$ cat config.mk
export PLATFORM = asap7
export DESIGN_NAME = spi_minion_frontend
export DESIGN_NICKNAME = d
export VERILOG_FILES = /design/src/rtl/spi_minion_frontend.sv
export SDC_FILE = /design/constraint.sdc
export NUM_CORES = 1
export LEC_CHECK = 0
export BUFFER_PORTS_ARGS = -buffer_cell BUFx3_ASAP7_75t_R
export CAP_MARGIN = 20
export CORE_UTILIZATION = 58
export CORNER = TC
export DETAILED_ROUTE_END_ITERATION = 7
export PLACE_DENSITY = 0.79
export SLEW_MARGIN = 15
export SYNTH_ARGS = -nofsm -noshare
export SYNTH_HDL_FRONTEND = slang
export SYNTH_SLANG_ARGS = --single-unit
$ cat constraint.sdc
# times in ps, capacitances in fF
create_clock -name clk -period 1675 [get_ports clk]
set_clock_uncertainty 10 [all_clocks]
set_input_delay 251.25 -clock clk [delete_from_list [all_inputs] [get_ports clk]]
set_output_delay 251.25 -clock clk [all_outputs]
set_load 0.5 [all_outputs]
$ cat src/rtl/spi_minion_frontend.sv
// SPI minion front-end: synchronizes SPI pins into clk, shifts NBITS+2 bit frames,
// and bridges them to val/rdy streams through small rx/tx FIFOs.
module spi_minion_frontend #(
    parameter int NBITS       = 32,
    parameter int NUM_ENTRIES = 2
) (
    input  logic             clk,
    input  logic             reset,
    input  logic             cs,
    input  logic             sclk,
    input  logic             mosi,
    output logic             miso,
    output logic [NBITS-1:0] out_msg,
    output logic             out_val,
    input  logic             out_rdy,
    input  logic [NBITS-1:0] in_msg,
    input  logic             in_val,
    output logic             in_rdy,
    output logic             parity
);

    localparam int FW = NBITS + 2;
    localparam int AW = (NUM_ENTRIES > 1) ? $clog2(NUM_ENTRIES) : 1;
    localparam int CW = $clog2(NBITS + 4);
    localparam logic [AW:0]   DEPTH_C     = (AW+1)'(NUM_ENTRIES);
    localparam logic [AW-1:0] PTR_ONE_C   = AW'(1);
    localparam logic [AW:0]   CNT_ONE_C   = (AW+1)'(1);
    localparam logic [CW-1:0] BIT_FRAME_C = CW'(FW);
    localparam logic [CW-1:0] BIT_MAX_C   = CW'(FW + 1);

    typedef enum logic {IDLE = 1'b0, ACTIVE = 1'b1} state_t;

    logic cs_meta_r, cs_sync_r, cs_prev_r, cs_armed_r;
    logic sclk_meta_r, sclk_sync_r, sclk_prev_r;
    logic mosi_meta_r, mosi_sync_r;

    state_t          state_r;
    logic [FW-1:0]   out_sr_r;
    logic [FW-1:0]   in_sr_r;
    logic [CW-1:0]   bit_cnt_r;
    logic            rx_space_r;
    logic            tx_avail_r;

    logic [NBITS-1:0] rx_mem_r [NUM_ENTRIES];
    logic [AW-1:0]    rx_wp_r, rx_rp_r;
    logic [AW:0]      rx_cnt_r;
    logic [NBITS-1:0] tx_mem_r [NUM_ENTRIES];
    logic [AW-1:0]    tx_wp_r, tx_rp_r;
    logic [AW:0]      tx_cnt_r;

    logic cs_fall_s, cs_rise_s, sclk_rise_s, sclk_fall_s;
    logic frame_end_s, rx_push_s, rx_pop_s, tx_push_s, tx_pop_s;
    logic rx_full_s, tx_full_s, tx_empty_s;
    logic [NBITS-1:0] tx_head_s;

    // Two-flop synchronizers plus one edge-detect stage; cs_armed_r blocks a fall
    // that is only the artefact of cs being low while reset was released.
    always_ff @(posedge clk or posedge reset) begin
        if (reset) begin
            cs_meta_r   <= 1'b1;
            cs_sync_r   <= 1'b1;
            cs_prev_r   <= 1'b1;
            cs_armed_r  <= 1'b0;
            sclk_meta_r <= 1'b0;
            sclk_sync_r <= 1'b0;
            sclk_prev_r <= 1'b0;
            mosi_meta_r <= 1'b0;
            mosi_sync_r <= 1'b0;
        end else begin
            cs_meta_r   <= cs;
            cs_sync_r   <= cs_meta_r;
            cs_prev_r   <= cs_sync_r;
            cs_armed_r  <= cs_armed_r | cs_sync_r;
            sclk_meta_r <= sclk;
            sclk_sync_r <= sclk_meta_r;
            sclk_prev_r <= sclk_sync_r;
            mosi_meta_r <= mosi;
            mosi_sync_r <= mosi_meta_r;
        end
    end

    // Edge strobes, FIFO status and the frame-end push/pop decisions.
    always_comb begin
        cs_fall_s   = cs_prev_r & ~cs_sync_r & cs_armed_r;
        cs_rise_s   = ~cs_prev_r & cs_sync_r;
        sclk_rise_s = ~sclk_prev_r & sclk_sync_r;
        sclk_fall_s = sclk_prev_r & ~sclk_sync_r;
        rx_full_s   = (rx_cnt_r == DEPTH_C);
        tx_full_s   = (tx_cnt_r == DEPTH_C);
        tx_empty_s  = (tx_cnt_r == '0);
        tx_head_s   = tx_mem_r[tx_rp_r];
        if (state_r == ACTIVE) begin
            frame_end_s = cs_rise_s & (bit_cnt_r == BIT_FRAME_C);
        end else begin
            frame_end_s = 1'b0;
        end
        rx_push_s = frame_end_s & in_sr_r[FW-1] & rx_space_r;
        tx_pop_s  = frame_end_s & in_sr_r[FW-2] & tx_avail_r;
        rx_pop_s  = out_val & out_rdy;
        tx_push_s = in_val & ~tx_full_s;
    end

    // Frame FSM: snapshot on cs fall, shift on sclk edges, return to IDLE on cs rise.
    always_ff @(posedge clk or posedge reset) begin
        if (reset) begin
            state_r    <= IDLE;
            out_sr_r   <= '0;
            in_sr_r    <= '0;
            bit_cnt_r  <= '0;
            rx_space_r <= 1'b0;
            tx_avail_r <= 1'b0;
            miso       <= 1'b0;
        end else begin
            case (state_r)
                IDLE: begin
                    if (cs_fall_s) begin
                        state_r    <= ACTIVE;
                        out_sr_r   <= {~rx_full_s, ~tx_empty_s,
                                       tx_empty_s ? {NBITS{1'b0}} : tx_head_s};
                        rx_space_r <= ~rx_full_s;
                        tx_avail_r <= ~tx_empty_s;
                        bit_cnt_r  <= '0;
                        miso       <= ~rx_full_s;
                    end
                end
                ACTIVE: begin
                    if (cs_rise_s) begin
                        state_r <= IDLE;
                        miso    <= 1'b0;
                    end else begin
                        if (sclk_rise_s) begin
                            in_sr_r <= {in_sr_r[FW-2:0], mosi_sync_r};
                            if (bit_cnt_r != BIT_MAX_C) begin
                                bit_cnt_r <= bit_cnt_r + CW'(1);
                            end
                        end
                        if (sclk_fall_s) begin
                            out_sr_r <= {out_sr_r[FW-2:0], 1'b0};
                            miso     <= out_sr_r[FW-2];
                        end
                    end
                end
                default: begin
                    state_r <= IDLE;
                    miso    <= 1'b0;
                end
            endcase
        end
    end

    // rx FIFO: written at a good frame end, drained by the interconnect.
    always_ff @(posedge clk or posedge reset) begin
        if (reset) begin
            rx_wp_r  <= '0;
            rx_rp_r  <= '0;
            rx_cnt_r <= '0;
            for (int i = 0; i < NUM_ENTRIES; i++) rx_mem_r[i] <= '0;
        end else begin
            if (rx_push_s) begin
                rx_mem_r[rx_wp_r] <= in_sr_r[NBITS-1:0];
                rx_wp_r           <= rx_wp_r + PTR_ONE_C;
            end
            if (rx_pop_s) begin
                rx_rp_r <= rx_rp_r + PTR_ONE_C;
            end
            case ({rx_push_s, rx_pop_s})
                2'b10:   rx_cnt_r <= rx_cnt_r + CNT_ONE_C;
                2'b01:   rx_cnt_r <= rx_cnt_r - CNT_ONE_C;
                default: rx_cnt_r <= rx_cnt_r;
            endcase
        end
    end

    // tx FIFO: filled by the interconnect, consumed by a read frame.
    always_ff @(posedge clk or posedge reset) begin
        if (reset) begin
            tx_wp_r  <= '0;
            tx_rp_r  <= '0;
            tx_cnt_r <= '0;
            for (int i = 0; i < NUM_ENTRIES; i++) tx_mem_r[i] <= '0;
        end else begin
            if (tx_push_s) begin
                tx_mem_r[tx_wp_r] <= in_msg;
                tx_wp_r           <= tx_wp_r + PTR_ONE_C;
            end
            if (tx_pop_s) begin
                tx_rp_r <= tx_rp_r + PTR_ONE_C;
            end
            case ({tx_push_s, tx_pop_s})
                2'b10:   tx_cnt_r <= tx_cnt_r + CNT_ONE_C;
                2'b01:   tx_cnt_r <= tx_cnt_r - CNT_ONE_C;
                default: tx_cnt_r <= tx_cnt_r;
            endcase
        end
    end

    assign out_msg = rx_mem_r[rx_rp_r];
    assign out_val = (rx_cnt_r != '0);
    assign in_rdy  = ~tx_full_s;
    assign parity  = out_val & (^out_msg);

endmodule

# Yosys cells after proc, flatten, opt, wreduce, memory -nomap -nowiden
# Cells that the tools add are included.
[word_totals]
output_inout_bits = 36
regBits = 222
inputBits = 39
[op_classes]
order_cmp = 6
n_eq_ne = 14
n_bitwise = 27
reduce_logical = 12
n_addsub = 9
muxes = 32
[ops]
columns = ["cell", "n"]
rows = [
  ["$mux W32", 9],
  ["$bwmux W64", 2],
  ["$mux W33", 3],
  ["$pmux W33 S2", 1],
  ["$demux W32 S1", 2],
  ["$reduce_xor A32 Y1", 1],
  ["$mux W6", 4],
  ["$and A1 B1 Y1", 13],
  ["$pmux W6 S2", 1],
  ["$not A1 Y1", 9],
  ["$eq A2 B2 Y1 const B", 4],
  ["$ge A2 B2 Y1 const B", 4],
  ["$not A1 Y2", 4],
  ["$pmux W2 S2", 2],
  ["$add A6 B1 Y6 const B", 1],
  ["$eq A6 B6 Y1 const B", 1],
  ["$mux W1", 6],
  ["$ne A2 B1 Y1 const B", 3],
  ["$ne A6 B6 Y1 const B", 1],
  ["$reduce_and A3 Y1", 2],
  ["$reduce_bool A2 Y1", 3],
  ["$add A1 B1 Y1 const B", 4],
  ["$add A2 B1 Y2 const B", 2],
  ["$eq A2 B1 Y1 const B", 2],
  ["10 further kinds", 16],
]

# Logic depth before layout (Yosys ltp)
# Gate-level depths: netlist of run 1.
[depth]
depth_word = 8
mapped_depth = 9
depth_no_buf = 8

# Least setup slack after synthesis of run 1
# No wires, ideal clock.
[synth_timing]
path_type = "reg-to-output"
start = "reg rx_rp_r"
end = "out parity"
required_time_ps = 1413.8
slack_ps = 1106.2
path_stages_with_launch = 10
arrival_ps = 307.5
n_path_buf = 1
path_cell_list = "DFFASRHQNx1 -> INVx3 -> BUFx3 -> AND2x2 -> AO21x1 -> XNOR2x2 -> XNOR2x2 -> XNOR2x1 -> XOR2x1 -> AND2x2"
[synth_via]
elab_chain_len = 6
[synth_lines]
columns = ["element", "line_no", "text"]
rows = [
  ["from (decl)", "45", "logic [AW-1:0] rx_wp_r, rx_rp_r;"],
  ["from (signal assigned)", "164", "rx_rp_r <= rx_rp_r + PTR_ONE_C;"],
  ["$not A1 Y2 (not written as such)", "197", "assign out_msg = rx_mem_r[rx_rp_r];"],
  ["$mux W32 (not written as such) (3 in a row)", "197", ""],
  ["$reduce_xor A32 Y1", "200", "assign parity = out_val & (^out_msg);"],
  ["$and A1 B1 Y1", "200", ""],
  ["to (decl)", "19", "output logic parity"],
]
# Every way passes these cells. The select of a mux whose other input is x is not followed.

# Worst setup path after layout of run 1
# Ends and elaborated chain as after synthesis.

==> results_dict.tcl, run 1 <==
set metrics [dict create \
    final_cell_area_um2 185 \
    max_cap_viol_count 0 \
    syn_area_per_cell_um2 0.159 \
    synth_cell_types 31 \
    ys_seq_elements 222 \
    cts_buffers 26 \
    setup_tns_ps 0 \
    ctsResizeCount 0 \
    grt_pass1_vias 9221 \
    vias 10000 \
    placementRows 61 \
    p_leak_uw 0.131 \
    setup_viol 0 \
    required_ps 1414 \
    drt.antenna.violating_nets 0 \
    gp_congestion 0.547 \
    r2r-end "rx_mem_r[32]$_DFFE_PP0P_" \
    coreArea_um2 275 \
    ff2ff_setup_slack_ps 1180 \
    grt_overflow_total 0 \
    viasPerCell 6.97 \
    grt_max_degree 96 \
    path_class "reg2out" \
    drt-pass1-iter-count 4 \
    insertion_delay_ps 97 \
    min_period_over_period_pct 43.6 \
    cts_sinks 222 \
    postCtsHoldBufs 0 \
    clk_path_buf_depth 3 \
    drc 0 \
    min_period_ps 731 \
    syn_area_um2 163 \
    ys_seq_area_share_pct 51.7 \
    relSlewSlack_pct 21.4 \
    max_stage_delay_ps 69 \
    top_layer "M5" \
    ioPinCount 75 \
    hold_viol 0 \
    hold_depth 1 \
    placed_cells 1385 \
    crit_arrival_ps 469 \
    worst_setup_path_end_kind "output port" \
    cts_tree "done" \
    rsz0062_at_grt "no" \
    drt_iter0_drc 163 \
    hold_end "sclk_sync_r$_DFF_PP0_" \
    placed_area_um2 177 \
    worstRegToRegCells 8 \
    ir_drop_mv 4.83 \
    timing.rr.start "bit_cnt_r[2]$_DFFE_PP0P_" \
    drt-m2-wl_um 1020 \
    fp.dieH_um 18.8 \
    crit_path_max_fanout 41 \
    min-delay-start "sclk_meta_r$_DFF_PP0_" \
    grt_pass1_wl_um 4640 \
    tightest_slew_ps 251 \
    grtUsageTotal_pct 9.96 \
    p_per_area_nw_per_um2 3520 \
    portBuffers 74 \
    m3_length_um 1430 \
    clock.fmax_mhz 1370 \
    cp_top_family "XOR/XNOR gates" \
    antennaDiodeCount 0 \
    crit_buf_inv 2 \
    crit_slowest_cell "DFFASRHQNx1" \
    wl_m4_um 274 \
    die_w_um 18.8 \
    hpwl_um 1810 \
    crit_path_start_kind "flip-flop" \
    status "finished clean" \
    initial_core_util_pct 59.3 \
    drv_slew 0 \
    cts.clk_slew.worst_paths_ps 16 \
    post_cts.repair.setup_buffers 0 \
    layout.cells.non_filler 1434 \
    mostFrequentLayoutCells "DFFASRHQNx1, TIEHIx1, AOI21x1" \
    htree_levels 1 \
    cp.depth 10 \
    wl_per_cell_um 1.95 \
    min_path_type "reg2reg" \
    dieArea_um2 352 \
    path_cells "BUFx3 > AND2x2 > AOI21x1 > XNOR2x2 > XNOR2x1 > XNOR2x2 > XNOR2x1 > XOR2x1 > AND2x2 > BUFx3" \
    drive_gt1_share_pct 33.3 \
    area_growth_pct 13.8 \
    synth_warnings 1 \
    synthCells 1026 \
    layout.nets 1332 \
    cts_root_buf "BUFx4" \
    wirelength_um 2790 \
]
[stage by stage]
stage | util (%) | hold slack [ps] | total power (µW) | worst slack [ps]
CTS | 67.1 | 33.6 | 655 | 945
finish | 67.4 | 33.7 | 652 | 944
floorplan | - | 36.6 | 481 | 567
detailed placement | 64.6 | 37.0 | 526 | 1050
global placement | 64.5 | 37.0 | 522 | 1053
global route | 67.4 | 35.9 | 678 | 926
[state kept, by name (all words and copies together), names as in the netlist, 2 cells and up]
signal / count
tx_cnt_r: 2
rx_mem_r: 64
in_sr_r: 34
out_sr_r: 33
rx_cnt_r: 2
tx_mem_r: 64
bit_cnt_r: 6
[cells in the mapped netlist, drive strengths merged]
master,count,share of area [%]
DFFASRHQN,222,52
AOI21,162,12
AND2,111,6.0
INV,87,2.4
NAND2,81,4.4
OA21,72,4.5
BUF,71,3.9
OA211,64,4.6
AO21,47,2.5
XNOR2,45,4.5
AND3,36,1.9
XOR2,5,0.50
NOR2,4,0.21
OAI21,4,0.29
OR3,4,0.21
OR4,4,0.25
OR2,3,0.21
AO222,1,0.11
OA22,1,0.090
OR5,1,0.072
TIEHI,1,0.027
[worst max path at each step]
stage | startpoint | to
4_1_cts | rx_rp_r$_DFFE_PP0P_ | parity
6_report | rx_rp_r$_DFFE_PP0P_ | parity
5_1_grt | rx_rp_r$_DFFE_PP0P_ | parity
3_5_place_dp | rx_rp_r$_DFFE_PP0P_ | parity
3_3_place_gp | rx_rp_r$_DFFE_PP0P_ | parity
2_1_floorplan | reset | cs_meta_r$_DFF_PP1_
[kinds of logic after synthesis]
family	after synthesis	share of synthesized area [%]
buf+inv	158	6.34
compound gates	351	23.7
flops	222	51.7
simple gates	244	13.3
xor+xnor	50	5.00
other cells	1	0.0269
[layout make-up]
type,count,area [µm²]
Clock buffer,47,6.94
Fill cell,1425,89.6
Inverter,87,3.95
Multi-Input combinational cell,645,68.3
Sequential cell,222,84.2
Tap cell,122,3.56
Tie cell,222,9.71
Timing Repair Buffer,89,8.60
[metal layers]
layer  vias to the layer above  GRT usage, %
M1                        3705             -
M2                        5702          24.6
M3                         532          20.5
M4                          62          2.09
M5                           0          1.82
M6                           0             0
M7                           -             0
[report_power, final]
part	switching [µW]	total [µW]	internal (µW)
logic	120	279	159
clock network	53.9	130	76.5
registers	38.3	243	204
total	212	652	439
(Power assumes the default switching activity.)
==> run 2, diff against run 1 <==
Settings changed: CORE_UTILIZATION 58 to 55.
Clock period 1675 ps to 670 ps, I/O delays scaled along.
==> run 2 against run 1 <==
Compared with the run above:
- combinational power rose to 2.5 times the previous value
- via count up 1.1%
- non-clock buffer count rose by 1
- critical path type unchanged
- first-iteration DRC count is 75% higher
- total power is 150% higher
==> results_dict.tcl, run 2 (synthesized netlist as in run 1, its figures left out) <==
set metrics [dict create \
    drt-m2-wl_um 1000 \
    insertion_delay_ps 98 \
    grt_pass1_vias 9288 \
    m3_length_um 1460 \
    max_stage_delay_ps 69 \
    drt-pass1-iter-count 4 \
    cts_buffers 26 \
    mostFrequentLayoutCells "DFFASRHQNx1, TIEHIx1, AOI21x1" \
    setup_tns_ps 0 \
    p_switching_uw 533 \
    worst_setup_path_end_kind "output port" \
    cts.clk_slew.worst_paths_ps 15 \
    nFillCells 1481 \
    grt_max_degree 141 \
    crit_slowest_cell "DFFASRHQNx1" \
    drv_slew 0 \
    dieArea_um2 369 \
    p_comb_share_pct 43.8 \
    min_path_type "in2reg" \
    drc 0 \
    rsz0062_at_grt "no" \
    htree_levels 1 \
    cts_tree "done" \
    status "finished clean" \
    hpwl_um 1790 \
    crit_arrival_ps 474 \
    top_layer "M5" \
    wirelength_um 2810 \
    cts_sinks 222 \
    path_class "reg2out" \
    initial_core_util_pct 55.8 \
    multi_input_area_um2 68.3 \
    required_ps 560 \
    seqCellArea_um2 84.2 \
    drt_iter0_drc 285 \
    seq_power_share_pct 37.8 \
    layout.nets 1333 \
    portBuffers 74 \
    switching_share_pct 33.2 \
    drt.antenna.violating_nets 0 \
    top_regs "rx_mem_r: 64 flops, tx_mem_r: 64 flops, in_sr_r: 34 flops" \
    max_cap_viol_count 0 \
    ir_drop_mv 3.66 \
    grtUsageTotal_pct 9.43 \
    clock.fmax_mhz 1710 \
    grt_pass1_wl_um 4620 \
    crit_path_max_fanout 41 \
    cts_root_buf "BUFx4" \
    antennaDiodeCount 0 \
    ctsResizeCount 0 \
    area_growth_pct 13.3 \
    fp.dieH_um 19.2 \
    viasPerCell 7.05 \
    clk_path_buf_depth 3 \
    coreArea_um2 292 \
    vias 10100 \
    crit_path_start_kind "flip-flop" \
    relSlewSlack_pct 21.8 \
    setup_viol 0 \
    placementRows 63 \
    final_util_pct 63.2 \
    hold_viol 0 \
    min_period_over_period_pct 87.2 \
    gp_congestion 0.562 \
    drive_gt1_share_pct 33.1 \
    power.share.clock_pct 18.4 \
    p_int_uw 1070 \
    grt_overflow_total 0 \
    ioPinCount 75 \
    wl_m4_um 278 \
    p_per_area_nw_per_um2 8690 \
    path_cells "BUFx3 > AND2x2 > AOI21x1 > XNOR2x2 > XNOR2x1 > XNOR2x2 > XNOR2x1 > XOR2x1 > AND2x2 > BUFx3" \
    min_period_ps 584 \
    p_leak_uw 0.130 \
    wl_per_cell_um 1.96 \
    die_w_um 19.2 \
    tightest_slew_ps 250 \
]
## run 2: cell types whose count changed in the layout (fill, tap and decap cells not counted), sizes merged
cell  delta
BUF      -4
## run 2: per-stage QoR
stage          cell area (µm²)  worst slack, ps  instances  power [µW]  hold WS (ps)
2_1_floorplan              173              135       1247        1200          36.6
3_3_place_gp               177              198       1385        1310          37.0
3_5_place_dp               177              194       1386        1320          37.2
4_1_cts                    184             88.9       1431        1610          7.14
5_1_grt                    184             70.4       1434        1660          3.63
6_report                   184             85.9       1434        1600          10.3
## run 2: final cells by class
cell class / instances / area share (%)
Sequential cell: 222 / 45.6
Timing Repair Buffer: 90 / 4.68
Multi-Input combinational cell: 645 / 37.0
Inverter: 87 / 2.16
Tie cell: 222 / 5.26
Clock buffer: 42 / 3.26
Tap cell: 126 / 1.99
## run 2: timing repair
| action | in CTS | in global routing |
|---|---|---|
| setup buffers | 0 | 0 |
| hold buffers | 3 | 1 |
| endpoints found under the hold margin | 3 | 15 |
## run 2: worst max-delay path: cells and delay by family, from the launching register on
| kind | cells | cell delay [ps] |
|---|---|---|
| flops | 1 | 69 |
| compound gates | 1 | 17 |
| simple gates | 2 | 62 |
| xor+xnor | 5 | 148 |
| buf+inv | 2 | 71 |
## run 2: path summary, 6_finish.rpt
check,end,depth (start not counted),start,slack (ps)
setup / recovery,parity,10,rx_rp_r$_DFFE_PP0P_,86
hold / removal,mosi_meta_r$_DFF_PP0_,2,mosi,10
setup reg to reg,rx_mem_r[32]$_DFFE_PP0P_,8,bit_cnt_r[3]$_DFFE_PP0P_,200
hold reg to reg,sclk_sync_r$_DFF_PP0_,1,sclk_meta_r$_DFF_PP0_,34
max in group asynchronous,out_sr_r[31]$_DFFE_PP0P_,5,reset,480
min in group asynchronous,in_sr_r[24]$_DFFE_PP0P_,3,reset,13
## run 2: power groups by stage
stage	Combinational, µW	Clock, µW	Sequential [µW]
finish	702	295	606
global route	740	310	614
CTS	705	297	607
detailed placement	703	0	614
global placement	694	0	613
floorplan	599	0	601
## run 2: layer usage
metal,GRT usage [%],up-vias
M7,0,-
M6,0,0
M5,1.64,0
M4,2.05,67
M3,19.9,534
M2,22.5,5807
M1,-,3703
